Note: the PDK is modified. The flow below ran on IHP SG13G2 with a modified .lib file, in which the cells' delays, pin capacitances and power were randomly rescaled. The results are therefore not those of the original IHP SG13G2. The other PDK files (.lef, .gds, wire RC) are unchanged.

==> config.mk <==
export PLATFORM = ihp-sg13g2
export DESIGN_NAME = readreg_bypass_stage_flat
export DESIGN_NICKNAME = d
export VERILOG_FILES = /design/src/rtl/readreg_bypass_pkg.sv /design/src/rtl/readreg_bypass_stage_if.sv /design/src/rtl/readreg_operand_sel.sv /design/src/rtl/readreg_bypass_stage.sv /design/src/flat_wrapper.sv
export SDC_FILE = /design/constraint.sdc
export NUM_CORES = 1
export LEC_CHECK = 0
export BUFFER_PORTS_ARGS = -buffer_cell sg13g2_buf_2
export CAP_MARGIN = 5
export CORE_UTILIZATION = 45
export DETAILED_ROUTE_END_ITERATION = 7
export LIB_FILES = /design/modified/sg13g2_stdcell_typ_1p20V_25C.lib
export PLACE_DENSITY_LB_ADDON = 0.05
export SETUP_SLACK_MARGIN = 0.2
export SLEW_MARGIN = 0
export SYNTH_ARGS = -nofsm -noshare
export SYNTH_HDL_FRONTEND = slang
export SYNTH_HIERARCHICAL = 1
export SYNTH_SLANG_ARGS = --single-unit
==> constraint.sdc <==
create_clock -name clk -period 3.85 [get_ports clk]
set_input_delay 0.385 -clock clk [delete_from_list [all_inputs] [get_ports clk]]
set_output_delay 0.385 -clock clk [all_outputs]
set_load 0.01 [all_outputs]
==> src/rtl/readreg_bypass_pkg.sv <==
// Shared types and helpers for the readreg bypass stage.
// Operand record and feedback-channel priority match.
package readreg_bypass_pkg;

  localparam int SRC_NUM = 2;
  localparam int DATA_W  = 32;
  localparam int BYP_MAX = 16;

  typedef struct packed {
    logic              loaded;
    logic [DATA_W-1:0] value;
  } operand_t;

  // True when channel k is the lowest-index hit.
  function automatic logic byp_match(
    input logic [BYP_MAX-1:0] hit,
    input int unsigned        k
  );
    logic [BYP_MAX-1:0] lower;
    lower = (BYP_MAX'(1) << k) - BYP_MAX'(1);
    return hit[k] && ((hit & lower) == '0);
  endfunction

endpackage

==> src/rtl/readreg_bypass_stage_if.sv <==
// Rename-facing, register-file, feedback and issue-facing signals
// of the readreg bypass stage.
interface readreg_bypass_stage_if #(
  parameter int WIDTH            = 2,
  parameter int PHY_REG_ID_WIDTH = 6,
  parameter int REG_DATA_WIDTH   = 32,
  parameter int BYPASS_CH        = 4,
  parameter int PAYLOAD_WIDTH    = 64,
  parameter int PERF_CNT_WIDTH   = 32
);

  localparam int NOP = WIDTH * 2;

  logic [WIDTH-1:0]                    in_valid;
  logic [NOP-1:0]                      in_rs_need;
  logic [NOP*PHY_REG_ID_WIDTH-1:0]     in_rs_phy;
  logic [WIDTH*PAYLOAD_WIDTH-1:0]      in_payload;
  logic                                in_ready;
  logic [NOP*PHY_REG_ID_WIDTH-1:0]     phyf_id;
  logic [NOP*REG_DATA_WIDTH-1:0]       phyf_data;
  logic [NOP-1:0]                      phyf_data_valid;
  logic [BYPASS_CH-1:0]                byp_en;
  logic [BYPASS_CH*PHY_REG_ID_WIDTH-1:0] byp_phy_id;
  logic [BYPASS_CH*REG_DATA_WIDTH-1:0] byp_value;
  logic                                flush;
  logic [WIDTH-1:0]                    out_valid;
  logic [NOP-1:0]                      out_src_loaded;
  logic [NOP*REG_DATA_WIDTH-1:0]       out_src_value;
  logic [WIDTH*PAYLOAD_WIDTH-1:0]      out_payload;
  logic                                out_ready;
  logic [PERF_CNT_WIDTH-1:0]           perf_stall_cnt;

  modport master (
    output in_valid, in_rs_need, in_rs_phy, in_payload,
    output phyf_data, phyf_data_valid,
    output byp_en, byp_phy_id, byp_value,
    output flush, out_ready,
    input  in_ready, phyf_id,
    input  out_valid, out_src_loaded, out_src_value,
    input  out_payload, perf_stall_cnt
  );

  modport slave (
    input  in_valid, in_rs_need, in_rs_phy, in_payload,
    input  phyf_data, phyf_data_valid,
    input  byp_en, byp_phy_id, byp_value,
    input  flush, out_ready,
    output in_ready, phyf_id,
    output out_valid, out_src_loaded, out_src_value,
    output out_payload, perf_stall_cnt
  );

endinterface

==> src/rtl/readreg_operand_sel.sv <==
// One source operand: feedback channels first, then the
// register file when enabled, else left unloaded.
module readreg_operand_sel
  import readreg_bypass_pkg::*;
#(
  parameter int ID_W = 6,
  parameter int CH   = 4
) (
  input  logic                 i_need,
  input  logic [ID_W-1:0]      i_phy,
  input  logic                 i_use_phyf,
  input  logic [DATA_W-1:0]    i_phyf_data,
  input  logic                 i_phyf_valid,
  input  logic [CH-1:0]        i_byp_en,
  input  logic [CH*ID_W-1:0]   i_byp_id,
  input  logic [CH*DATA_W-1:0] i_byp_value,
  output operand_t             o_opnd
);

  logic [BYP_MAX-1:0] w_hit;
  logic [DATA_W-1:0]  w_byp_val;

  always_comb begin
    w_hit = '0;
    for (int k = 0; k < CH; k++) begin
      w_hit[k] = i_byp_en[k] &&
                 (i_byp_id[k*ID_W +: ID_W] == i_phy);
    end
  end

  always_comb begin
    w_byp_val = '0;
    for (int k = 0; k < CH; k++) begin
      if (byp_match(w_hit, k)) begin
        w_byp_val = i_byp_value[k*DATA_W +: DATA_W];
      end
    end
  end

  always_comb begin
    o_opnd = '0;
    if (!i_need) begin
      o_opnd.loaded = 1'b1;
    end else if (|w_hit) begin
      o_opnd.loaded = 1'b1;
      o_opnd.value  = w_byp_val;
    end else if (i_use_phyf && i_phyf_valid) begin
      o_opnd.loaded = 1'b1;
      o_opnd.value  = i_phyf_data;
    end
  end

endmodule

==> src/rtl/readreg_bypass_stage.sv <==
// Rename-to-issue operand read stage; a held group keeps
// snooping feedback channels for operands still missing.
module readreg_bypass_stage
  import readreg_bypass_pkg::*;
#(
  parameter int WIDTH            = 2,
  parameter int PHY_REG_ID_WIDTH = 6,
  parameter int REG_DATA_WIDTH   = DATA_W,
  parameter int BYPASS_CH        = 4,
  parameter int PAYLOAD_WIDTH    = 64,
  parameter int PERF_CNT_WIDTH   = 32
) (
  input  logic clk,
  input  logic rst,
  readreg_bypass_stage_if.slave bus
);

  localparam int NOP = WIDTH * SRC_NUM;
  localparam int IDW = PHY_REG_ID_WIDTH;
  localparam int DW  = REG_DATA_WIDTH;

  logic w_in_ready;
  logic w_fire_out;
  logic w_accept;
  logic w_hold;

  operand_t w_sel [NOP];
  operand_t w_cap [NOP];

  logic [NOP-1:0]     w_loaded;
  logic [NOP*DW-1:0]  w_value;

  logic                           r_occ;
  logic [WIDTH-1:0]               r_out_valid;
  operand_t                       r_src [NOP];
  logic [IDW-1:0]                 r_phy [NOP];
  logic [WIDTH*PAYLOAD_WIDTH-1:0] r_payload;
  logic [PERF_CNT_WIDTH-1:0]      r_stall_cnt;

  assign w_in_ready = ~r_occ | bus.out_ready;
  assign w_fire_out = r_occ & bus.out_ready;
  assign w_hold     = r_occ & ~bus.out_ready;
  assign w_accept   = w_in_ready & (|bus.in_valid) & ~bus.flush;

  assign bus.in_ready = w_in_ready;
  assign bus.phyf_id  = bus.in_rs_phy;

  for (genvar g = 0; g < NOP; g++) begin : g_opnd
    readreg_operand_sel #(
      .ID_W (IDW),
      .CH   (BYPASS_CH)
    ) u_acc (
      .i_need       (bus.in_rs_need[g]),
      .i_phy        (bus.in_rs_phy[g*IDW +: IDW]),
      .i_use_phyf   (1'b1),
      .i_phyf_data  (bus.phyf_data[g*DW +: DW]),
      .i_phyf_valid (bus.phyf_data_valid[g]),
      .i_byp_en     (bus.byp_en),
      .i_byp_id     (bus.byp_phy_id),
      .i_byp_value  (bus.byp_value),
      .o_opnd       (w_sel[g])
    );

    // Held operands only listen to feedback channels.
    readreg_operand_sel #(
      .ID_W (IDW),
      .CH   (BYPASS_CH)
    ) u_cap (
      .i_need       (1'b1),
      .i_phy        (r_phy[g]),
      .i_use_phyf   (1'b0),
      .i_phyf_data  ('0),
      .i_phyf_valid (1'b0),
      .i_byp_en     (bus.byp_en),
      .i_byp_id     (bus.byp_phy_id),
      .i_byp_value  (bus.byp_value),
      .o_opnd       (w_cap[g])
    );
  end

  always_ff @(posedge clk or negedge rst) begin
    if (!rst) begin
      r_occ       <= 1'b0;
      r_out_valid <= '0;
      r_payload   <= '0;
      for (int i = 0; i < NOP; i++) begin
        r_src[i] <= '0;
        r_phy[i] <= '0;
      end
    end else if (bus.flush) begin
      r_occ       <= 1'b0;
      r_out_valid <= '0;
    end else if (w_accept) begin
      r_occ       <= 1'b1;
      r_out_valid <= bus.in_valid;
      r_payload   <= bus.in_payload;
      for (int i = 0; i < NOP; i++) begin
        r_src[i] <= w_sel[i];
        r_phy[i] <= bus.in_rs_phy[i*IDW +: IDW];
      end
    end else if (w_fire_out) begin
      r_occ       <= 1'b0;
      r_out_valid <= '0;
    end else if (r_occ) begin
      for (int i = 0; i < NOP; i++) begin
        if (!r_src[i].loaded) begin
          r_src[i] <= w_cap[i];
        end
      end
    end
  end

  always_ff @(posedge clk or negedge rst) begin
    if (!rst) begin
      r_stall_cnt <= '0;
    end else if (w_hold && !bus.flush && !(&r_stall_cnt)) begin
      r_stall_cnt <= r_stall_cnt + PERF_CNT_WIDTH'(1);
    end
  end

  always_comb begin
    w_loaded = '0;
    w_value  = '0;
    for (int i = 0; i < NOP; i++) begin
      w_loaded[i]          = r_src[i].loaded;
      w_value[i*DW +: DW]  = r_src[i].value;
    end
  end

  assign bus.out_valid      = r_out_valid;
  assign bus.out_src_loaded = w_loaded;
  assign bus.out_src_value  = w_value;
  assign bus.out_payload    = r_payload;
  assign bus.perf_stall_cnt = r_stall_cnt;

endmodule

==> src/flat_wrapper.sv <==
// flat-port wrapper written by rule: the top's interface ports become plain ports
module readreg_bypass_stage_flat import readreg_bypass_pkg::*;
#(
  parameter int WIDTH            = 2,
  parameter int PHY_REG_ID_WIDTH = 6,
  parameter int REG_DATA_WIDTH   = DATA_W,
  parameter int BYPASS_CH        = 4,
  parameter int PAYLOAD_WIDTH    = 64,
  parameter int PERF_CNT_WIDTH   = 32
)
  (clk, rst, bus_in_valid, bus_in_rs_need, bus_in_rs_phy, bus_in_payload, bus_phyf_data, bus_phyf_data_valid, bus_byp_en, bus_byp_phy_id, bus_byp_value, bus_flush, bus_out_ready, bus_in_ready, bus_phyf_id, bus_out_valid, bus_out_src_loaded, bus_out_src_value, bus_out_payload, bus_perf_stall_cnt);
  readreg_bypass_stage_if #(.WIDTH(WIDTH), .PHY_REG_ID_WIDTH(PHY_REG_ID_WIDTH), .REG_DATA_WIDTH(REG_DATA_WIDTH), .BYPASS_CH(BYPASS_CH), .PAYLOAD_WIDTH(PAYLOAD_WIDTH), .PERF_CNT_WIDTH(PERF_CNT_WIDTH)) bus_i ();
  input  logic clk;
  input  logic rst;
  input wire logic [$bits(bus_i.in_valid)-1:0] bus_in_valid;
  input wire logic [$bits(bus_i.in_rs_need)-1:0] bus_in_rs_need;
  input wire logic [$bits(bus_i.in_rs_phy)-1:0] bus_in_rs_phy;
  input wire logic [$bits(bus_i.in_payload)-1:0] bus_in_payload;
  input wire logic [$bits(bus_i.phyf_data)-1:0] bus_phyf_data;
  input wire logic [$bits(bus_i.phyf_data_valid)-1:0] bus_phyf_data_valid;
  input wire logic [$bits(bus_i.byp_en)-1:0] bus_byp_en;
  input wire logic [$bits(bus_i.byp_phy_id)-1:0] bus_byp_phy_id;
  input wire logic [$bits(bus_i.byp_value)-1:0] bus_byp_value;
  input wire logic [$bits(bus_i.flush)-1:0] bus_flush;
  input wire logic [$bits(bus_i.out_ready)-1:0] bus_out_ready;
  output wire logic [$bits(bus_i.in_ready)-1:0] bus_in_ready;
  output wire logic [$bits(bus_i.phyf_id)-1:0] bus_phyf_id;
  output wire logic [$bits(bus_i.out_valid)-1:0] bus_out_valid;
  output wire logic [$bits(bus_i.out_src_loaded)-1:0] bus_out_src_loaded;
  output wire logic [$bits(bus_i.out_src_value)-1:0] bus_out_src_value;
  output wire logic [$bits(bus_i.out_payload)-1:0] bus_out_payload;
  output wire logic [$bits(bus_i.perf_stall_cnt)-1:0] bus_perf_stall_cnt;
  assign bus_i.in_valid = bus_in_valid;
  assign bus_i.in_rs_need = bus_in_rs_need;
  assign bus_i.in_rs_phy = bus_in_rs_phy;
  assign bus_i.in_payload = bus_in_payload;
  assign bus_i.phyf_data = bus_phyf_data;
  assign bus_i.phyf_data_valid = bus_phyf_data_valid;
  assign bus_i.byp_en = bus_byp_en;
  assign bus_i.byp_phy_id = bus_byp_phy_id;
  assign bus_i.byp_value = bus_byp_value;
  assign bus_i.flush = bus_flush;
  assign bus_i.out_ready = bus_out_ready;
  assign bus_in_ready = bus_i.in_ready;
  assign bus_phyf_id = bus_i.phyf_id;
  assign bus_out_valid = bus_i.out_valid;
  assign bus_out_src_loaded = bus_i.out_src_loaded;
  assign bus_out_src_value = bus_i.out_src_value;
  assign bus_out_payload = bus_i.out_payload;
  assign bus_perf_stall_cnt = bus_i.perf_stall_cnt;
  readreg_bypass_stage #(.WIDTH(WIDTH), .PHY_REG_ID_WIDTH(PHY_REG_ID_WIDTH), .REG_DATA_WIDTH(REG_DATA_WIDTH), .BYPASS_CH(BYPASS_CH), .PAYLOAD_WIDTH(PAYLOAD_WIDTH), .PERF_CNT_WIDTH(PERF_CNT_WIDTH)) u_core (.clk(clk), .rst(rst), .bus(bus_i));
endmodule
==> ihp-sg13g2_excerpts/config.mk <==
# Some lines of ihp-sg13g2/config.mk
# A value set with ?= is a default, which the design's own settings replace.
export DONT_USE_CELLS += \
sg13g2_lgcp_1 \
sg13g2_sighold \
sg13g2_slgcp_1 \
sg13g2_dfrbp_2
export MIN_ROUTING_LAYER    ?= Metal2
export MAX_ROUTING_LAYER    ?= Metal5
==> ihp-sg13g2_excerpts/tech.lef <==
# Some lines of ihp-sg13g2/lef/sg13g2_tech.lef
LAYER Metal1
  TYPE ROUTING ;
  DIRECTION HORIZONTAL ;
  PITCH 0.42 ;
  WIDTH 0.16 ;
END Metal1
LAYER Metal2
  TYPE ROUTING ;
  DIRECTION VERTICAL ;
  PITCH 0.48 ;
  WIDTH 0.20 ;
END Metal2
LAYER Metal3
  TYPE ROUTING ;
  DIRECTION HORIZONTAL ;
  PITCH 0.42 ;
  WIDTH 0.20 ;
END Metal3
LAYER Metal4
  TYPE ROUTING ;
  DIRECTION VERTICAL ;
  PITCH 0.48 ;
  WIDTH 0.20 ;
END Metal4
LAYER Metal5
  TYPE ROUTING ;
  DIRECTION HORIZONTAL ;
  PITCH 0.42 ;
  WIDTH 0.20 ;
END Metal5
# Some lines of ihp-sg13g2/lef/sg13g2_stdcell.lef
SITE CoreSite
  CLASS CORE ;
  SIZE 0.48 BY 3.78 ;
END CoreSite
==> ihp-sg13g2_excerpts/setRC.tcl <==
# Some lines of ihp-sg13g2/setRC.tcl
# Resistance in kohm and capacitance in pF, per um of wire. Final timing uses extracted values instead.
set_layer_rc -layer Metal2 -resistance 2.53519E-03 -capacitance 1.69121E-04
set_layer_rc -layer Metal3 -resistance 1.54329E-03 -capacitance 1.82832E-04
set_layer_rc -layer Metal4 -resistance 6.31424E-04 -capacitance 1.66454E-04
set_layer_rc -layer Metal5 -resistance 6.84051E-04 -capacitance 8.57431E-05
set_wire_rc -signal -resistance 2.07259E-03 -capacitance 1.73072E-04
set_wire_rc -clock -resistance 2.48603E-03 -capacitance 1.44812E-04
==> ihp-sg13g2_excerpts/modified/cells.lib <==
/* modified .lib (not the original values) */
/* An excerpt, not the whole library; the values are the modified ones that the flow read. It holds,
   for a selection of cell families, the type with the most total area after synthesis (run 1). Some
   cells of the worst setup path after synthesis (run 1) are included. Delay tables are given for
   some arcs of that path, cut to the rows and columns near its slews and loads. Where several
   tables fit an arc's edges, the slowest sets its delay; tables that set no delay on this path are
   left out. Further tables are examples, with their first few index points only. Everything else is
   left out. */
/* /design/modified/sg13g2_stdcell_typ_1p20V_25C.lib (modified) */
library (sg13g2_stdcell_typ_1p20V_25C) {
  delay_model : table_lookup;
  capacitive_load_unit (1,pf);
  leakage_power_unit : "1pW";
  time_unit : "1ns";
  voltage_unit : "1V";
  input_threshold_pct_fall : 50;
  input_threshold_pct_rise : 50;
  nom_voltage : 1.2;
  output_threshold_pct_fall : 50;
  output_threshold_pct_rise : 50;
  slew_lower_threshold_pct_fall : 20;
  slew_lower_threshold_pct_rise : 20;
  slew_upper_threshold_pct_fall : 80;
  slew_upper_threshold_pct_rise : 80;
  power_lut_template (POWER_7x7ds1) {
    variable_1 : input_transition_time;
    variable_2 : total_output_net_capacitance;
  }
  lu_table_template (TIMING_DELAY_7x7ds1) {
    variable_1 : input_net_transition;
    variable_2 : total_output_net_capacitance;
  }
  power_lut_template (passive_POWER_7x1ds1) {
    variable_1 : input_transition_time;
  }
  cell (sg13g2_a21o_1) {
    area : 12.7008;
    pin (X) {
      direction : "output";
      function : "((A1*A2)+B1)";
      max_capacitance : 0.3;
      timing () {
        related_pin : "A1";
        timing_sense : positive_unate;
        timing_type : combinational;
        when : "!B1";
        cell_fall (TIMING_DELAY_7x7ds1) {
          index_1 ("0.0186, 0.0966");
          index_2 ("0.001, 0.0234, 0.039");
          values ( \
            "0.180381, 0.305113, 0.375103", \
            "0.238951, 0.365011, 0.435345" \
          );
        }
      }
    }
    pin (A1) {
      direction : "input";
      capacitance : 0.00402202;
      rise_capacitance : 0.00401077;
      fall_capacitance : 0.00403328;
    }
    pin (A2) {
      direction : "input";
      capacitance : 0.00415486;
      rise_capacitance : 0.00422006;
      fall_capacitance : 0.00408965;
    }
    pin (B1) {
      direction : "input";
      capacitance : 0.00389481;
      rise_capacitance : 0.00399002;
      fall_capacitance : 0.00379962;
    }
  }
  cell (sg13g2_a221oi_1) {
    area : 14.5152;
    cell_leakage_power : 195.741;
    pin (Y) {
      direction : "output";
      function : "!((A1*A2)+(B1*B2)+C1)";
      max_capacitance : 0.3;
    }
    pin (A1) {
      direction : "input";
      capacitance : 0.00439049;
      rise_capacitance : 0.00435305;
      fall_capacitance : 0.00442794;
    }
    pin (A2) {
      direction : "input";
      capacitance : 0.00444366;
      rise_capacitance : 0.00451512;
      fall_capacitance : 0.0043722;
    }
    pin (B1) {
      direction : "input";
      capacitance : 0.0043283;
      rise_capacitance : 0.00431599;
      fall_capacitance : 0.00434062;
    }
    pin (B2) {
      direction : "input";
      capacitance : 0.00447047;
      rise_capacitance : 0.00456617;
      fall_capacitance : 0.00437479;
    }
    pin (C1) {
      direction : "input";
      capacitance : 0.00422673;
      rise_capacitance : 0.00434139;
      fall_capacitance : 0.00411208;
    }
  }
  cell (sg13g2_and4_1) {
    area : 14.5152;
    cell_leakage_power : 192.924;
    pin (X) {
      direction : "output";
      function : "(A*B*C*D)";
      max_capacitance : 0.3;
      timing () {
        related_pin : "A";
        timing_sense : positive_unate;
        timing_type : combinational;
        cell_rise (TIMING_DELAY_7x7ds1) {
          index_1 ("0.0186, 0.0966");
          index_2 ("0.001, 0.0234, 0.039");
          values ( \
            "0.142229, 0.245812, 0.302772", \
            "0.179825, 0.284266, 0.341125" \
          );
        }
      }
    }
    pin (A) {
      direction : "input";
      capacitance : 0.00244086;
      rise_capacitance : 0.00242709;
      fall_capacitance : 0.00245463;
    }
    pin (B) {
      direction : "input";
      capacitance : 0.00257066;
      rise_capacitance : 0.00260617;
      fall_capacitance : 0.00253515;
    }
    pin (C) {
      direction : "input";
      capacitance : 0.00256593;
      rise_capacitance : 0.00261102;
      fall_capacitance : 0.00252083;
    }
    pin (D) {
      direction : "input";
      capacitance : 0.00257412;
      rise_capacitance : 0.00262894;
      fall_capacitance : 0.0025193;
    }
  }
  cell (sg13g2_buf_8) {
    area : 23.5872;
    cell_leakage_power : 671.909;
    pin (X) {
      direction : "output";
      function : "A";
      max_capacitance : 2.4;
      timing () {
        related_pin : "A";
        timing_sense : positive_unate;
        timing_type : combinational;
        cell_rise (TIMING_DELAY_7x7ds1) {
          index_1 ("0.6408, 1.263");
          index_2 ("0.001, 0.1872, 0.312");
          values ( \
            "0.259692, 0.37489, 0.429377", \
            "0.344972, 0.482735, 0.536518" \
          );
        }
      }
      internal_power () {
        related_pin : "A";
        rise_power (POWER_7x7ds1) {
          index_1 ("0.0186, 0.0966, 0.174");
          index_2 ("0.001, 0.1872, 0.312");
          values ( \
            "0.0206674, 0.0230311, 0.0231506", \
            "0.0202602, 0.0218958, 0.0224614", \
            "0.0205146, 0.0215535, 0.0216826" \
          );
        }
      }
    }
    pin (A) {
      direction : "input";
      capacitance : 0.010022;
      rise_capacitance : 0.0101894;
      fall_capacitance : 0.00985458;
    }
  }
  cell (sg13g2_dfrbpq_1) {
    area : 48.9888;
    cell_leakage_power : 336.941;
    pin (Q) {
      direction : "output";
      function : "IQ";
      max_capacitance : 0.3;
      timing () {
        related_pin : "CLK";
        timing_sense : non_unate;
        timing_type : rising_edge;
        cell_rise (TIMING_DELAY_7x7ds1) {
          index_1 ("0.0186, 0.0966");
          index_2 ("0.0234, 0.039");
          values ( \
            "0.305747, 0.365523", \
            "0.358389, 0.418325" \
          );
        }
      }
    }
    pin (CLK) {
      direction : "input";
      capacitance : 0.00276968;
      rise_capacitance : 0.00296935;
      fall_capacitance : 0.00253673;
      internal_power () {
        rise_power (passive_POWER_7x1ds1) {
          index_1 ("0.0186, 0.0966, 0.174");
          values ( \
            "0.0079537, 0.00767556, 0.00769457" \
          );
        }
      }
    }
    pin (D) {
      direction : "input";
      capacitance : 0.00141962;
      rise_capacitance : 0.00140953;
      fall_capacitance : 0.00142972;
    }
    pin (RESET_B) {
      direction : "input";
      capacitance : 0.00508666;
      rise_capacitance : 0.00509659;
      fall_capacitance : 0.00507838;
    }
    ff (IQ,IQN) {
      clear : "RESET_B'";
      clocked_on : "CLK";
      next_state : "D";
    }
  }
  cell (sg13g2_inv_1) {
    area : 5.4432;
    cell_leakage_power : 73.7137;
    pin (Y) {
      direction : "output";
      function : "!(A)";
      max_capacitance : 0.3;
      timing () {
        related_pin : "A";
        timing_sense : negative_unate;
        timing_type : combinational;
        cell_fall (TIMING_DELAY_7x7ds1) {
          index_1 ("0.0966, 0.174");
          index_2 ("0.001, 0.0234");
          values ( \
            "0.0440495, 0.130813", \
            "0.0559515, 0.168603" \
          );
        }
      }
    }
    pin (A) {
      direction : "input";
      capacitance : 0.00346961;
      rise_capacitance : 0.00353223;
      fall_capacitance : 0.00340701;
    }
  }
  cell (sg13g2_mux2_1) {
    area : 18.144;
    cell_leakage_power : 315.314;
    pin (X) {
      direction : "output";
      function : "(!S*A0)+(S*A1)";
      max_capacitance : 0.3;
      timing () {
        related_pin : "A0";
        timing_sense : positive_unate;
        timing_type : combinational;
        cell_rise (TIMING_DELAY_7x7ds1) {
          index_1 ("0.0186, 0.0966");
          index_2 ("0.001, 0.0234, 0.039");
          values ( \
            "0.122087, 0.231219, 0.299815", \
            "0.176967, 0.286613, 0.355359" \
          );
        }
      }
    }
    pin (A0) {
      direction : "input";
      capacitance : 0.00278055;
      rise_capacitance : 0.00282301;
      fall_capacitance : 0.00273808;
    }
    pin (A1) {
      direction : "input";
      capacitance : 0.00288461;
      rise_capacitance : 0.0029269;
      fall_capacitance : 0.00284232;
    }
    pin (S) {
      direction : "input";
      capacitance : 0.00505031;
      rise_capacitance : 0.00509659;
      fall_capacitance : 0.00500403;
    }
  }
  cell (sg13g2_nand2_1) {
    area : 7.2576;
    cell_leakage_power : 54.4346;
    pin (Y) {
      direction : "output";
      function : "!(A*B)";
      max_capacitance : 0.3;
    }
    pin (A) {
      direction : "input";
      capacitance : 0.00334768;
      rise_capacitance : 0.00339606;
      fall_capacitance : 0.0032993;
    }
    pin (B) {
      direction : "input";
      capacitance : 0.00345462;
      rise_capacitance : 0.00359139;
      fall_capacitance : 0.00331783;
    }
  }
  cell (sg13g2_nand4_1) {
    area : 10.8864;
    pin (Y) {
      direction : "output";
      function : "!(A*B*C*D)";
      max_capacitance : 0.3;
      timing () {
        related_pin : "C";
        timing_sense : negative_unate;
        timing_type : combinational;
        cell_fall (TIMING_DELAY_7x7ds1) {
          index_1 ("0.0186, 0.0966, 0.174");
          index_2 ("0.001, 0.0234, 0.039");
          values ( \
            "0.0934438, 0.303395, 0.447953", \
            "0.123711, 0.33878, 0.483831", \
            "0.14486, 0.369541, 0.51541" \
          );
        }
      }
    }
    pin (A) {
      direction : "input";
      capacitance : 0.00333039;
      rise_capacitance : 0.00336687;
      fall_capacitance : 0.00329391;
    }
    pin (B) {
      direction : "input";
      capacitance : 0.00349199;
      rise_capacitance : 0.0036041;
      fall_capacitance : 0.00337988;
    }
    pin (C) {
      direction : "input";
      capacitance : 0.00351372;
      rise_capacitance : 0.00364057;
      fall_capacitance : 0.00338688;
    }
    pin (D) {
      direction : "input";
      capacitance : 0.00347923;
      rise_capacitance : 0.00362067;
      fall_capacitance : 0.00333781;
    }
  }
  cell (sg13g2_nor3_1) {
    area : 9.072;
    cell_leakage_power : 104.593;
    pin (Y) {
      direction : "output";
      function : "!(A+B+C)";
      max_capacitance : 0.3;
    }
    pin (A) {
      direction : "input";
      capacitance : 0.00352285;
      rise_capacitance : 0.00347505;
      fall_capacitance : 0.00357063;
    }
    pin (B) {
      direction : "input";
      capacitance : 0.00353604;
      rise_capacitance : 0.0035248;
      fall_capacitance : 0.0035473;
    }
    pin (C) {
      direction : "input";
      capacitance : 0.00339155;
      rise_capacitance : 0.00348213;
      fall_capacitance : 0.00330097;
    }
  }
  cell (sg13g2_nor4_2) {
    area : 21.7728;
    pin (Y) {
      direction : "output";
      function : "!(A+B+C+D)";
      max_capacitance : 0.6;
      timing () {
        related_pin : "D";
        timing_sense : negative_unate;
        timing_type : combinational;
        cell_rise (TIMING_DELAY_7x7ds1) {
          index_1 ("0.0966, 0.174");
          index_2 ("0.001, 0.0468");
          values ( \
            "0.160959, 0.679888", \
            "0.194203, 0.730675" \
          );
        }
      }
    }
    pin (A) {
      direction : "input";
      capacitance : 0.00673789;
      rise_capacitance : 0.00666005;
      fall_capacitance : 0.00681572;
    }
    pin (B) {
      direction : "input";
      capacitance : 0.00668908;
      rise_capacitance : 0.00666878;
      fall_capacitance : 0.00670936;
    }
    pin (C) {
      direction : "input";
      capacitance : 0.00663631;
      rise_capacitance : 0.00666918;
      fall_capacitance : 0.00660344;
    }
    pin (D) {
      direction : "input";
      capacitance : 0.00647474;
      rise_capacitance : 0.00669086;
      fall_capacitance : 0.00625863;
    }
  }
  cell (sg13g2_o21ai_1) {
    area : 9.072;
    cell_leakage_power : 75.984;
    pin (Y) {
      direction : "output";
      function : "!((A1+A2)*B1)";
      max_capacitance : 0.3;
      timing () {
        related_pin : "A2";
        timing_sense : negative_unate;
        timing_type : combinational;
        cell_rise (TIMING_DELAY_7x7ds1) {
          index_1 ("0.0966, 0.174, 0.3294");
          index_2 ("0.001, 0.0234");
          values ( \
            "0.164368, 0.471225", \
            "0.202974, 0.536307", \
            "0.25867, 0.65729" \
          );
        }
      }
      internal_power () {
        related_pin : "B1";
        rise_power (POWER_7x7ds1) {
          index_1 ("0.0186, 0.0966, 0.174");
          index_2 ("0.001, 0.0234, 0.039");
          values ( \
            "0.00160531, 0.00209212, 0.00208489", \
            "0.00145993, 0.00186839, 0.00190533", \
            "0.00160048, 0.00173127, 0.00186052" \
          );
        }
      }
    }
    pin (A1) {
      direction : "input";
      capacitance : 0.0047876;
      rise_capacitance : 0.00491914;
      fall_capacitance : 0.00465607;
    }
    pin (A2) {
      direction : "input";
      capacitance : 0.00474365;
      rise_capacitance : 0.00500911;
      fall_capacitance : 0.0044782;
    }
    pin (B1) {
      direction : "input";
      capacitance : 0.00455767;
      rise_capacitance : 0.00468546;
      fall_capacitance : 0.00442989;
    }
  }
  cell (sg13g2_or4_1) {
    area : 14.5152;
    cell_leakage_power : 119.145;
    pin (X) {
      direction : "output";
      function : "(A+B+C+D)";
      max_capacitance : 0.3;
      timing () {
        related_pin : "A";
        timing_sense : positive_unate;
        timing_type : combinational;
        cell_rise (TIMING_DELAY_7x7ds1) {
          index_1 ("0.0186, 0.0966, 0.174");
          index_2 ("0.001, 0.0234");
          values ( \
            "0.0722785, 0.146794", \
            "0.118374, 0.192726", \
            "0.150227, 0.225901" \
          );
        }
      }
    }
    pin (A) {
      direction : "input";
      capacitance : 0.00305366;
      rise_capacitance : 0.0030692;
      fall_capacitance : 0.00303812;
    }
    pin (B) {
      direction : "input";
      capacitance : 0.00294664;
      rise_capacitance : 0.00298805;
      fall_capacitance : 0.00290523;
    }
    pin (C) {
      direction : "input";
      capacitance : 0.00290798;
      rise_capacitance : 0.00296814;
      fall_capacitance : 0.00284784;
    }
    pin (D) {
      direction : "input";
      capacitance : 0.0028111;
      rise_capacitance : 0.00293415;
      fall_capacitance : 0.00268805;
    }
  }
  cell (sg13g2_tiehi) {
    area : 7.2576;
    cell_leakage_power : 34.8397;
    pin (L_HI) {
      direction : "output";
      function : "1";
    }
  }
  cell (sg13g2_xnor2_1) {
    area : 14.5152;
    pin (Y) {
      direction : "output";
      function : "!(A^B)";
      max_capacitance : 0.3;
      timing () {
        related_pin : "A";
        timing_sense : positive_unate;
        timing_type : combinational;
        when : "B";
        cell_rise (TIMING_DELAY_7x7ds1) {
          index_1 ("0.174, 0.3294");
          index_2 ("0.001, 0.0234");
          values ( \
            "0.187657, 0.292768", \
            "0.233608, 0.342041" \
          );
        }
      }
    }
    pin (A) {
      direction : "input";
      capacitance : 0.00764563;
      rise_capacitance : 0.00769077;
      fall_capacitance : 0.0076005;
    }
    pin (B) {
      direction : "input";
      capacitance : 0.0069201;
      rise_capacitance : 0.00694907;
      fall_capacitance : 0.00689113;
    }
  }
  cell (sg13g2_xor2_1) {
    area : 14.5152;
    cell_leakage_power : 171.88;
    pin (X) {
      direction : "output";
      function : "(A^B)";
      max_capacitance : 0.3;
    }
    pin (A) {
      direction : "input";
      capacitance : 0.00781357;
      rise_capacitance : 0.00790656;
      fall_capacitance : 0.00772056;
    }
    pin (B) {
      direction : "input";
      capacitance : 0.00698443;
      rise_capacitance : 0.00709481;
      fall_capacitance : 0.00687405;
    }
  }
}
Results with the modified .lib:
== The excerpt's cells in the synthesized netlist (run 1) ==
Cells by type
  dfrbpq_1: count 319, total area 15627.4 um^2
  o21ai_1: count 646, total area 5860.5 um^2
  buf_8: count 169, total area 3986.2 um^2
  a221oi_1: count 256, total area 3715.9 um^2
  a21o_1: count 263, total area 3340.3 um^2
  nand2_1: count 395, total area 2866.8 um^2
  mux2_1: count 153, total area 2776.0 um^2
  xor2_1: count 118, total area 1712.8 um^2
  xnor2_1: count 95, total area 1378.9 um^2
  nor3_1: count 142, total area 1288.2 um^2
  inv_1: count 139, total area 756.6 um^2
  nand4_1: count 54, total area 587.9 um^2
  nor4_2: count 18, total area 391.9 um^2
  or4_1: count 19, total area 275.8 um^2
  and4_1: count 11, total area 159.7 um^2
  tiehi: count 1, total area 7.3 um^2
  types not in the excerpt (22): count 709, total area 6513.6 um^2
  total: count 3507, total area 51245.8 um^2

== Cell delays on the worst setup path before layout (run 1) ==
Ideal clock, no wire load.
Start of the path
  kind: register -> register
  clock arrival at the launching flip-flop: 0.0000 ns
Arcs
  dfrbpq_1: timing arc CLK->Q, edge in and out rise->rise, slew at the input 0.0000 ns, fanout 5, load capacitance 0.0342 pF, arc delay 0.3347 ns
  xnor2_1: timing arc A->Y, edge in and out rise->rise, slew at the input 0.2022 ns, fanout 1, load capacitance 0.0036 pF, arc delay 0.2084 ns
  nand4_1: timing arc C->Y, edge in and out rise->fall, slew at the input 0.1192 ns, fanout 2, load capacitance 0.0089 pF, arc delay 0.2071 ns
  nor4_2: timing arc D->Y, edge in and out fall->rise, slew at the input 0.1691 ns, fanout 6, load capacitance 0.0413 pF, arc delay 0.6637 ns
  buf_8: timing arc A->X, edge in and out rise->rise, slew at the input 0.7491 ns, fanout 10, load capacitance 0.0359 pF, arc delay 0.2969 ns
  nand2_1: timing arc B->Y, edge in and out rise->fall, slew at the input 0.0759 ns, fanout 1, load capacitance 0.0040 pF, arc delay 0.0791 ns
  a21o_1: timing arc A1->X, edge in and out fall->fall, slew at the input 0.0488 ns, fanout 1, load capacitance 0.0044 pF, arc delay 0.2222 ns
  o21ai_1: timing arc B1->Y, edge in and out fall->rise, slew at the input 0.0625 ns, fanout 1, load capacitance 0.0035 pF, arc delay 0.0928 ns
  inv_1: timing arc A->Y, edge in and out rise->fall, slew at the input 0.1574 ns, fanout 1, load capacitance 0.0036 pF, arc delay 0.0656 ns
  nor3_1: timing arc B->Y, edge in and out fall->rise, slew at the input 0.0462 ns, fanout 1, load capacitance 0.0044 pF, arc delay 0.2052 ns
  a21oi_1: timing arc B1->Y, edge in and out rise->fall, slew at the input 0.2072 ns, fanout 1, load capacitance 0.0045 pF, arc delay 0.1480 ns
  o21ai_1: timing arc A2->Y, edge in and out fall->rise, slew at the input 0.1455 ns, fanout 1, load capacitance 0.0014 pF, arc delay 0.1947 ns
End of the path
  data arrival time: 2.7182 ns
  required time: 3.6391 ns
  slack: 0.9209 ns

Results with the modified .lib:
==> flow_summary_export.csv, run 1 <==
group,metric,value,unit
placed_design,portBuffers,768,
placed_design,dpl_cell_area,57900,um2
timing,skew,0.0189,ns
synthesis,syn_area,51200,um2
critical_path,endpoint_kind,"flip-flop",
timing,rsz0062_at_grt,"true",
finish,drive_above_1_share,22.0,%
global_routing,track_usage,17.5,%
global_routing,grt.overflow.total,0,
global_routing,antenna_found_initial,1,
floorplan,start_util,45.7,%
floorplan,fp.dieH,372,um
cts,cts_sinks,319,
drt,viasPerCell,7.01,
critical_path,crit_buf_inv,3,
timing,drv_fanout,0,
critical_path,critical-path-top-cell-by-count,"o21ai_1",
synthesis,synth_area_per_cell,14.6,um2
drt,drtPass1Iterations,5,
synthesis,synth_cell_type_count,38,
finish,fillCellCount,6724,
critical_path,crit_type,"reg -> reg",
cts,cts_root_buf,"buf_16",
finish,insertedDiodeCount,0,
critical_path,cp_max_fo,7,
power,power_leakage,2.34,uW
cts,path_clk_slew,0.03,ns
finish,final_area,60400,um2
floorplan,rows,88,
critical_path,crit_path_start_kind,"flip-flop",
floorplan,die_area,139000,um2
timing,relSlewSlack,70.3,%
global_routing,grt_max_degree,34,
floorplan,pin_count,769,
critical_path,cpMaxStageDelayCell,"dfrbpq_1",
timing,fin_crit,3.63,ns
critical_path,crit_chain,"xnor2_1 -> nand4_1 -> or4_1 -> nor2_2 -> buf_1 -> buf_4 -> a221oi_1 -> o21ai_1 -> inv_1 -> nor3_1 -> a21oi_1 -> o21ai_1",
timing,setup_violations,0,
power,p_per_area,129,nW/um2
timing,setup_tns,0,ns
drt,drt_iter0_drc,3245,
placed_design,hpwl,155,mm
drt,totalWireLength,196,mm
cts,cts_tree,"done",
drt,drtAntennaViolNets,0,
critical_path,crit_family,"compound AO/OA/AOI/OAI gates",
critical_path,critPathArrivalTime,3.81,ns
synthesis,ys_seq_area_share,30.5,%
drt,post_drt_wl_per_cell,42.2,um
timing,setup_ws,0.222,ns
cts,htree_levels,3,
timing,hold_viol,0,
global_routing,grt_pass1_vias,31200,
drt,drc,0,
power,ir_drop,7.31,mV
synthesis,netlist_instances,3507,
critical_path,required,4.03,ns
synthesis,yosys_register_bits,319,
critical_path,slowest_delay,0.41,ns
timing,clock.fmax,276,MHz
run,cap_violations,0,
cts,clock_latency,0.41,ns
finish,nets,5100,
global_routing,grt_pass1_wl,268,mm
cts,clk_path_buf_depth,3,
status,status,"complete, no violations",
floorplan,taps,0,
synthesis,ys.warnings.count,12,
drt,vias,32600,
finish,area_growth,17.8,%
hold_path,min_path_type,"in -> reg",
floorplan,core_area,112000,um2
timing,timing.hold.ws,0.252,ns
synthesis,synthFlopType,"dfrbpq_1",
floorplan,die_w,372,um
timing,timing.final.crit_share,94.2,%
timing,worstMarginPinSlew,0.745,ns
placed_design,dp_worst_setup_slack,0.0490,ns
timing,slew_viol_final,0,
cts,cts_buffers,49,
placed_design,gp_congestion,0.599,
power,finalPower,7780,uW
==> power by group <==
part	total [uW]	switching, uW	internal (uW)
registers	3740	211	3530
logic	1870	1320	556
clock network	2170	1130	1040
total	7780	2660	5120
==> what timing repair did <==
item,4_1_cts,5_1_grt
hold buffers,0,0
resized for setup,0,34
setup buffers,0,8
endpoints found under the setup margin,0,96
==> layer usage <==
layer / vias to the layer above / routed length (um) / GRT usage (%)
Metal4: 90 / 14500 / 1.17
Metal3: 1773 / 93600 / 30.5
Metal2: 15600 / 86800 / 38.7
Metal5: - / 1420 / 0.319
Metal1: 15200 / - / -
==> registers in the layout (all words and copies together) (netlist names) <==
name                       count
u_core/bus.out_src_value     128
u_core/bus.perf_stall_cnt     32
u_core/bus.out_payload       128
u_core/r_phy                  24
u_core/bus.out_valid           2
u_core/r_occ                   1
u_core/bus.out_src_loaded      4
==> layout make-up <==
type / count / area (um2) / share of cell area, %
inverter: 140 / 775 / 1.28
multi-input combinational: 2658 / 29000 / 48.0
tie: 144 / 1050 / 1.73
timing repair buffer: 1338 / 11700 / 19.4
clock buffer: 50 / 2230 / 3.70
sequential: 319 / 15600 / 25.9
==> synthesized netlist by cell type, types with 139 or more instances <==
cell	number	area, um2
o21ai_1	646	5860
dfrbpq_1	319	15600
buf_1	141	1020
nand2_1	395	2870
nor3_1	142	1290
nand3_1	267	2420
a21o_1	263	3340
a221oi_1	256	3720
mux2_1	153	2780
a21oi_1	147	1330
buf_8	169	3990
inv_1	139	757
==> cells in the final DEF (no fill, tap or decap), types with 139 or more instances in the layout <==
cell	instances
inv_1	139
o21ai_1	646
a21oi_1	147
a21o_1	263
dfrbpq_1	310
mux2_1	153
buf_2	879
a221oi_1	256
nand2_1	395
nand3_1	267
buf_1	425
==> cells by family after synthesis <==
logic type,count (synthesis),synth area share (%)
flops,319,30.5
xor+xnor,213,6.03
other cells,2,0.0283
buf+inv,528,13.1
mux,153,5.42
simple gates,977,17.1
compound gates,1315,27.9
==> worst reg2reg max path, stage by stage, from the launching register on <==
cell and delay (ns):
dfrbpq_1 0.41, xnor2_1 0.24, nand4_1 0.20, or4_1 0.36
nor2_2 0.17, buf_1 0.23, buf_4 0.25, a221oi_1 0.36
o21ai_1 0.41, inv_1 0.11, nor3_1 0.26, a21oi_1 0.18
o21ai_1 0.22
==> final timing paths <==
check | cells past startpoint | start | slack [ns] | endpoint
worst max-delay path | 12 | u_core/r_phy[3] | 0.22 | u_core/bus.out_src_value[116]
worst min-delay path | 2 | bus_in_payload[87] | 0.25 | u_core/bus.out_payload[87]
worst max register to register | 12 | u_core/r_phy[3] | 0.22 | u_core/bus.out_src_value[116]
worst min register to register | 2 | u_core/bus.out_src_value[18] | 0.43 | u_core/bus.out_src_value[18]
max in group asynchronous | 5 | rst | 2.19 | u_core/bus.out_src_value[96]
min in group asynchronous | 1 | rst | 0.44 | u_core/bus.out_payload[46]
==> stage by stage <==
| step | utilization [%] | std cells |
|---|---|---|
| after floorplan | - | 3649 |
| after global placement | 51.7 | 4591 |
| after detailed placement | 51.7 | 4591 |
| after CTS | 53.7 | 4641 |
| after global routing | 53.8 | 4649 |
| final | 53.8 | 4649 |
Power figures use the tool's default switching activity.
==> run 2, diff against run 1 <==
--- a/config.mk
+++ b/config.mk
@@ -11,6 +11,7 @@
 export DETAILED_ROUTE_END_ITERATION = 7
 export LIB_FILES = /design/modified/sg13g2_stdcell_typ_1p20V_25C.lib
 export PLACE_DENSITY_LB_ADDON = 0.05
+export REMOVE_ABC_BUFFERS = 1
 export SETUP_SLACK_MARGIN = 0.2
 export SLEW_MARGIN = 0
 export SYNTH_ARGS = -nofsm -noshare
Results with the modified .lib:
==> flow_summary_export.csv, run 2 (synthesized netlist as in run 1, its figures left out) <==
group,metric,value,unit
critical_path,r2r_start,"u_core/r_phy[20]",
timing,setup_violations,0,
timing,worstMarginPinSlew,1.16,ns
finish,fin_util,54.6,%
cts,path_clk_slew,0.04,ns
placed_design,gp_congestion,0.614,
finish,insertedDiodeCount,0,
timing,skew,0.0263,ns
timing,clock.fmax,281,MHz
placed_design,dpl_cell_area,58800,um2
critical_path,cp_max_fo,8,
placed_design,placed_cells,4652,
critical_path,critical-path-top-cell-by-count,"o21ai_1",
global_routing,grt_max_degree,34,
drt,wl_metal4,16.8,mm
cts,clock_latency,0.42,ns
finish,final_area,61200,um2
drt,drc,0,
cts,cts_buffers,49,
drt,wl_metal3,93.9,mm
power,p_per_area,127,nW/um2
floorplan,start_util,45.7,%
critical_path,cpMaxStageDelayCell,"dfrbpq_1",
critical_path,endpoint_kind,"flip-flop",
timing,relSlewSlack,53.6,%
floorplan,taps,0,
placed_design,dp_worst_setup_slack,-0.170,ns
placed_design,portBuffers,768,
critical_path,reg2reg_depth,12,
floorplan,rows,88,
placed_design,hpwl,162,mm
finish,drive_above_1_share,22.6,%
cts,cts_sinks,319,
critical_path,slowest_delay,0.45,ns
global_routing,grt_pass1_vias,32100,
timing,drv_fanout,0,
timing,fin_crit,3.56,ns
hold_path,min_path_type,"in -> reg",
cts,htree_levels,3,
floorplan,core_area,112000,um2
drt,drtPass1Iterations,5,
cts,cts_root_buf,"buf_16",
floorplan,pin_count,769,
cts,clk_path_buf_depth,3,
status,status,"complete, no violations",
critical_path,cp.depth,12,
timing,setup_ws,0.293,ns
critical_path,critPathArrivalTime,3.74,ns
finish,stdcell_count,4712,
finish,final_cell_mix,"buf_2, o21ai_1, buf_1, nand2_1, dfrbpq_1",
critical_path,crit_family,"compound AO/OA/AOI/OAI gates",
critical_path,required,4.03,ns
drt,vias,33300,
run,cap_violations,0,
cts,hold_buffers,0,
critical_path,worstSetupStartpoint,"u_core/r_phy[20]",
drt,drtAntennaViolNets,0,
finish,area_growth,19.5,%
timing,timing.final.crit_share,92.4,%
critical_path,regToRegSetupSlack,0.29,ns
global_routing,antenna_found_initial,0,
critical_path,crit_path_start_kind,"flip-flop",
global_routing,track_usage,17.9,%
power,finalPower,7780,uW
timing,hold_viol,0,
timing,slew_viol_final,0,
finish,nets,5163,
floorplan,fp.dieH,372,um
finish,final_common_cell,"buf_2",
drt,totalWireLength,200,mm
drt,post_drt_wl_per_cell,42.4,um
global_routing,grt.overflow.total,0,
critical_path,crit_chain,"xnor2_1 -> nand4_1 -> nor4_2 -> buf_4 -> buf_2 -> buf_1 -> a221oi_1 -> o21ai_1 -> inv_1 -> nor3_1 -> a21oi_2 -> o21ai_1",
critical_path,worstSetupEndpoint,"u_core/bus.out_src_value[30]",
drt,drt_iter0_drc,3038,
drt,drt-metal2-wl,86.6,mm
critical_path,crit_buf_inv,4,
cts,cts_tree,"done",
floorplan,die_area,139000,um2
power,ir_drop,6.14,mV
global_routing,grt_pass1_wl,274,mm
critical_path,crit_type,"reg -> reg",
power,power_leakage,2.33,uW
drt,top_layer,"Metal5",
floorplan,die_w,372,um
critical_path,r2r-end,"u_core/bus.out_src_value[30]",
timing,rsz0062_at_grt,"true",
drt,viasPerCell,7.07,
[run 2: changes by cell type in the layout (fill, tap and decap cells not counted), moves of 2 or more]
cell / previous run / this run
buf_4: 19 / 26
dfrbpq_1: 310 / 302
buf_8: 16 / 37
dfrbpq_2: 9 / 17
nor3_1: 135 / 137
buf_2: 879 / 884
a21oi_2: 1 / 5
a21oi_1: 147 / 143
buf_1: 425 / 455
nor3_2: 10 / 8
[run 2: worst min path at each step]
stage | cells past startpoint | endpoint | startpoint
finish | 2 | u_core/bus.out_payload[38] | bus_in_payload[38]
global route | 2 | u_core/bus.out_payload[51] | bus_in_payload[51]
CTS | 2 | u_core/bus.out_payload[97] | bus_in_payload[97]
detailed placement | 2 | u_core/bus.out_src_value[13] | u_core/bus.out_src_value[13]
global placement | 2 | u_core/bus.out_src_value[121] | u_core/bus.out_src_value[121]
floorplan | 2 | u_core/bus.out_src_value[0] | u_core/bus.out_src_value[0]
[run 2: per-stage QoR]
| stage | setup TNS (ns) | hold slack [ns] |
|---|---|---|
| 3_5_place_dp | -1.18 | 0.424 |
| 5_1_grt | 0 | 0.167 |
| 4_1_cts | 0 | 0.171 |
| 6_report | 0 | 0.254 |
| 2_1_floorplan | -9395.57 | 0.441 |
| 3_3_place_gp | 0 | 0.418 |
[run 2: routing by layer]
metal / vias up / global-route usage, %
Metal1: 15300 / -
Metal2: 15900 / 39.6
Metal3: 1907 / 30.7
Metal4: 177 / 1.53
Metal5: - / 0.517
[run 2: worst register-to-register path, stage delays in order, from the launching register on]
cell	delay, ns
dfrbpq_1	0.45
xnor2_1	0.25
nand4_1	0.29
nor4_2	0.27
buf_4	0.28
buf_2	0.27
buf_1	0.22
a221oi_1	0.14
o21ai_1	0.29
inv_1	0.08
nor3_1	0.31
a21oi_2	0.25
o21ai_1	0.26
[run 2: timing repair]
item / CTS / global route
pin swaps: 1 / 16
resized for setup: 3 / 37
endpoints found under the setup margin: 16 / 96
hold endpoints to repair: 0 / 0
setup buffers: 2 / 8
[run 2: power breakdown]
group          internal, uW  switching [uW]  total, uW
sequential             3530             212       3740
clock                  1040            1130       2170
combinational           565            1310       1870
[run 2: area by class of cell]
type | count | area, um2
fillers | 6700 | 50900
multi-input cells | 2658 | 29000
flip-flops and latches | 319 | 15700
repair buffers | 1401 | 12600
clock buffers | 50 | 2230
tie cells | 144 | 1050
inverters | 140 | 775
==> run 3, diff against run 2 <==
==> constraint.sdc (replaced) <==
create_clock -name clk -period 3.6 [get_ports clk]
set_input_delay 0.36 -clock clk [delete_from_list [all_inputs] [get_ports clk]]
set_output_delay 0.36 -clock clk [all_outputs]
set_load 0.01 [all_outputs]
Results with the modified .lib:
==> flow_summary_export.csv, run 3 (synthesized netlist as in run 1, its figures left out) <==
group,metric,value,unit
placed_design,portBuffers,768,
finish,area_growth,21.7,%
timing,worstMarginPinSlew,0.861,ns
timing,skew,0.0167,ns
timing,timing.hold.ws,0.228,ns
critical_path,crit_chain,"xnor2_1 -> nand4_1 -> or4_1 -> nor2_2 -> buf_8 -> buf_4 -> a221oi_1 -> o21ai_1 -> inv_1 -> nor3_1 -> a21oi_1 -> o21ai_1",
hold_path,hold_depth,2,
cts,cts_root_buf,"buf_16",
power,p_int,5510,uW
drt,vias,33500,
finish,final_common_cell,"buf_2",
timing,clock.fmax,298,MHz
global_routing,track_usage,17.9,%
floorplan,pin_count,769,
critical_path,critical-path-top-cell-by-count,"o21ai_1",
timing,rsz0062_at_grt,"true",
status,status,"complete, no violations",
critical_path,required,3.75,ns
hold_path,min_path_type,"in -> reg",
power,switchingPower,2840,uW
floorplan,fp.dieH,372,um
timing,slew_viol_final,0,
critical_path,crit_type,"reg -> reg",
drt,totalWireLength,200,mm
global_routing,grt_max_degree,34,
cts,clk_path_buf_depth,3,
timing,setup_violations,0,
hold_path,hold_start,"bus_in_payload[20]",
critical_path,cpMaxStageDelayCell,"dfrbpq_2",
finish,final_cell_mix,"buf_2, o21ai_1, buf_1, nand2_1, dfrbpq_1",
finish,fillCellCount,6615,
power,combPwrFrac,24.4,%
drt,drtPass1Iterations,8,
placed_design,gp_congestion,0.603,
cts,cts_sinks,319,
critical_path,regToRegSetupSlack,0.24,ns
global_routing,grt_pass1_vias,32300,
critical_path,critPathArrivalTime,3.51,ns
run,cap_violations,0,
placed_design,dp_worst_setup_slack,-0.129,ns
finish,nets,5218,
critical_path,cp_max_fo,8,
power,p_sw_share,34.0,%
drt,drtAntennaViolNets,0,
critical_path,endpoint_kind,"flip-flop",
timing,timing.final.crit_share,93.3,%
cts,cts_buffers,49,
floorplan,die_w,372,um
critical_path,reg2reg_depth,12,
power,p_per_area,134,nW/um2
cts,cts_tree,"done",
global_routing,antenna_found_initial,0,
drt,post_drt_wl_per_cell,41.9,um
drt,viasPerCell,7.03,
global_routing,grt_pass1_wl,275,mm
power,power_leakage,2.31,uW
power,p_clk_share,27.7,%
placed_design,hpwl,162,mm
finish,drive_above_1_share,24.2,%
finish,insertedDiodeCount,0,
critical_path,r2r_start,"u_core/r_phy[16]",
hold_path,hold_end,"u_core/bus.out_payload[20]",
timing,setup_ws,0.240,ns
floorplan,start_util,45.7,%
drt,drc,0,
global_routing,grt.overflow.total,0,
critical_path,crit_path_start_kind,"flip-flop",
power,p_seq_share,47.9,%
cts,hold_buffers,0,
critical_path,slowest_delay,0.35,ns
timing,relSlewSlack,65.7,%
power,ir_drop,3.71,mV
timing,hold_viol,0,
timing,drv_fanout,0,
critical_path,r2r-end,"u_core/bus.out_src_value[57]",
floorplan,die_area,139000,um2
timing,fin_crit,3.36,ns
floorplan,rows,88,
cts,htree_levels,3,
drt,drt_iter0_drc,3114,
cts,clock_latency,0.42,ns
cts,path_clk_slew,0.03,ns
floorplan,taps,0,
floorplan,core_area,112000,um2
==> run 3: changes by cell type in the layout (fill, tap and decap cells not counted), moves of 5 or more <==
cell / previous run / this run
nor3_1: 137 / 113
buf_2: 884 / 892
buf_8: 37 / 59
buf_4: 26 / 49
nor3_2: 8 / 32
dfrbpq_2: 17 / 22
dfrbpq_1: 302 / 297
==> run 3: how the worst max path moves through the flow <==
stage / to / depth (start not counted) / from / slack (ns)
2_1_floorplan: u_core/bus.out_src_value[0] / 4 / u_core/r_occ / -34.38
3_3_place_gp: u_core/bus.out_src_value[78] / 14 / bus_byp_phy_id[7] / 0.01
3_5_place_dp: u_core/bus.out_src_value[60] / 14 / bus_byp_phy_id[1] / -0.13
4_1_cts: u_core/bus.out_src_value[35] / 13 / u_core/r_phy[15] / 0.19
5_1_grt: u_core/bus.out_src_value[16] / 12 / u_core/r_phy[19] / 0.14
6_report: u_core/bus.out_src_value[57] / 12 / u_core/r_phy[16] / 0.24
==> run 3: power by group through the flow <==
| stage | clock [uW] | sequential [uW] | combinational (uW) |
|---|---|---|---|
| floorplan | 0 | 4080 | 1730 |
| CTS | 2300 | 3990 | 1960 |
| detailed placement | 0 | 4020 | 1950 |
| global placement | 0 | 4020 | 1930 |
| finish | 2310 | 4000 | 2040 |
| global route | 2440 | 4020 | 2180 |
==> run 3: critical path, delay by kind of cell (launching register included) <==
kind	cells	cell delay, ns
and+or+nand+nor	4	1.08
AOI/OAI and AO/OA	4	1.03
buffers and inverters	3	0.46
DFF	1	0.35
xor gates and xnor gates	1	0.20
==> run 3: cell type report <==
cell class                      instances  area [um2]  share of cell area (%)
Timing Repair Buffer                 1456       13500                    21.6
Multi-Input combinational cell       2658       29200                    46.7
Tie cell                              144        1050                    1.68
Clock buffer                           50        2230                    3.58
Sequential cell                       319       15700                    25.1
Inverter                              140         775                    1.24
==> run 3: what timing repair did <==
item | in CTS | in global routing
pin swaps | 5 | 63
endpoints found under the setup margin | 32 | 140
setup buffers | 3 | 28
resized for setup | 8 | 73
cloned | 0 | 0
==> run 3: per-layer routing <==
layer | wire length, um | GRT usage, %
Metal2 | 86500 | 40.0
Metal3 | 94000 | 30.7
Metal4 | 18100 | 1.42
Metal5 | 1370 | 0.205
==> run 3: metrics by stage <==
stage               cells  total power, uW  util (%)  TNS (ns)  area (um2)
global placement     4685             5950      53.1         0       59500
detailed placement   4686             5970      53.1    -0.505       59500
finish               4767             8350      55.6         0       62400
global route         4767             8650      55.6         0       62400
CTS                  4739             8250      55.2         0       61800
floorplan            3261             5820         -  -9466.57       46300
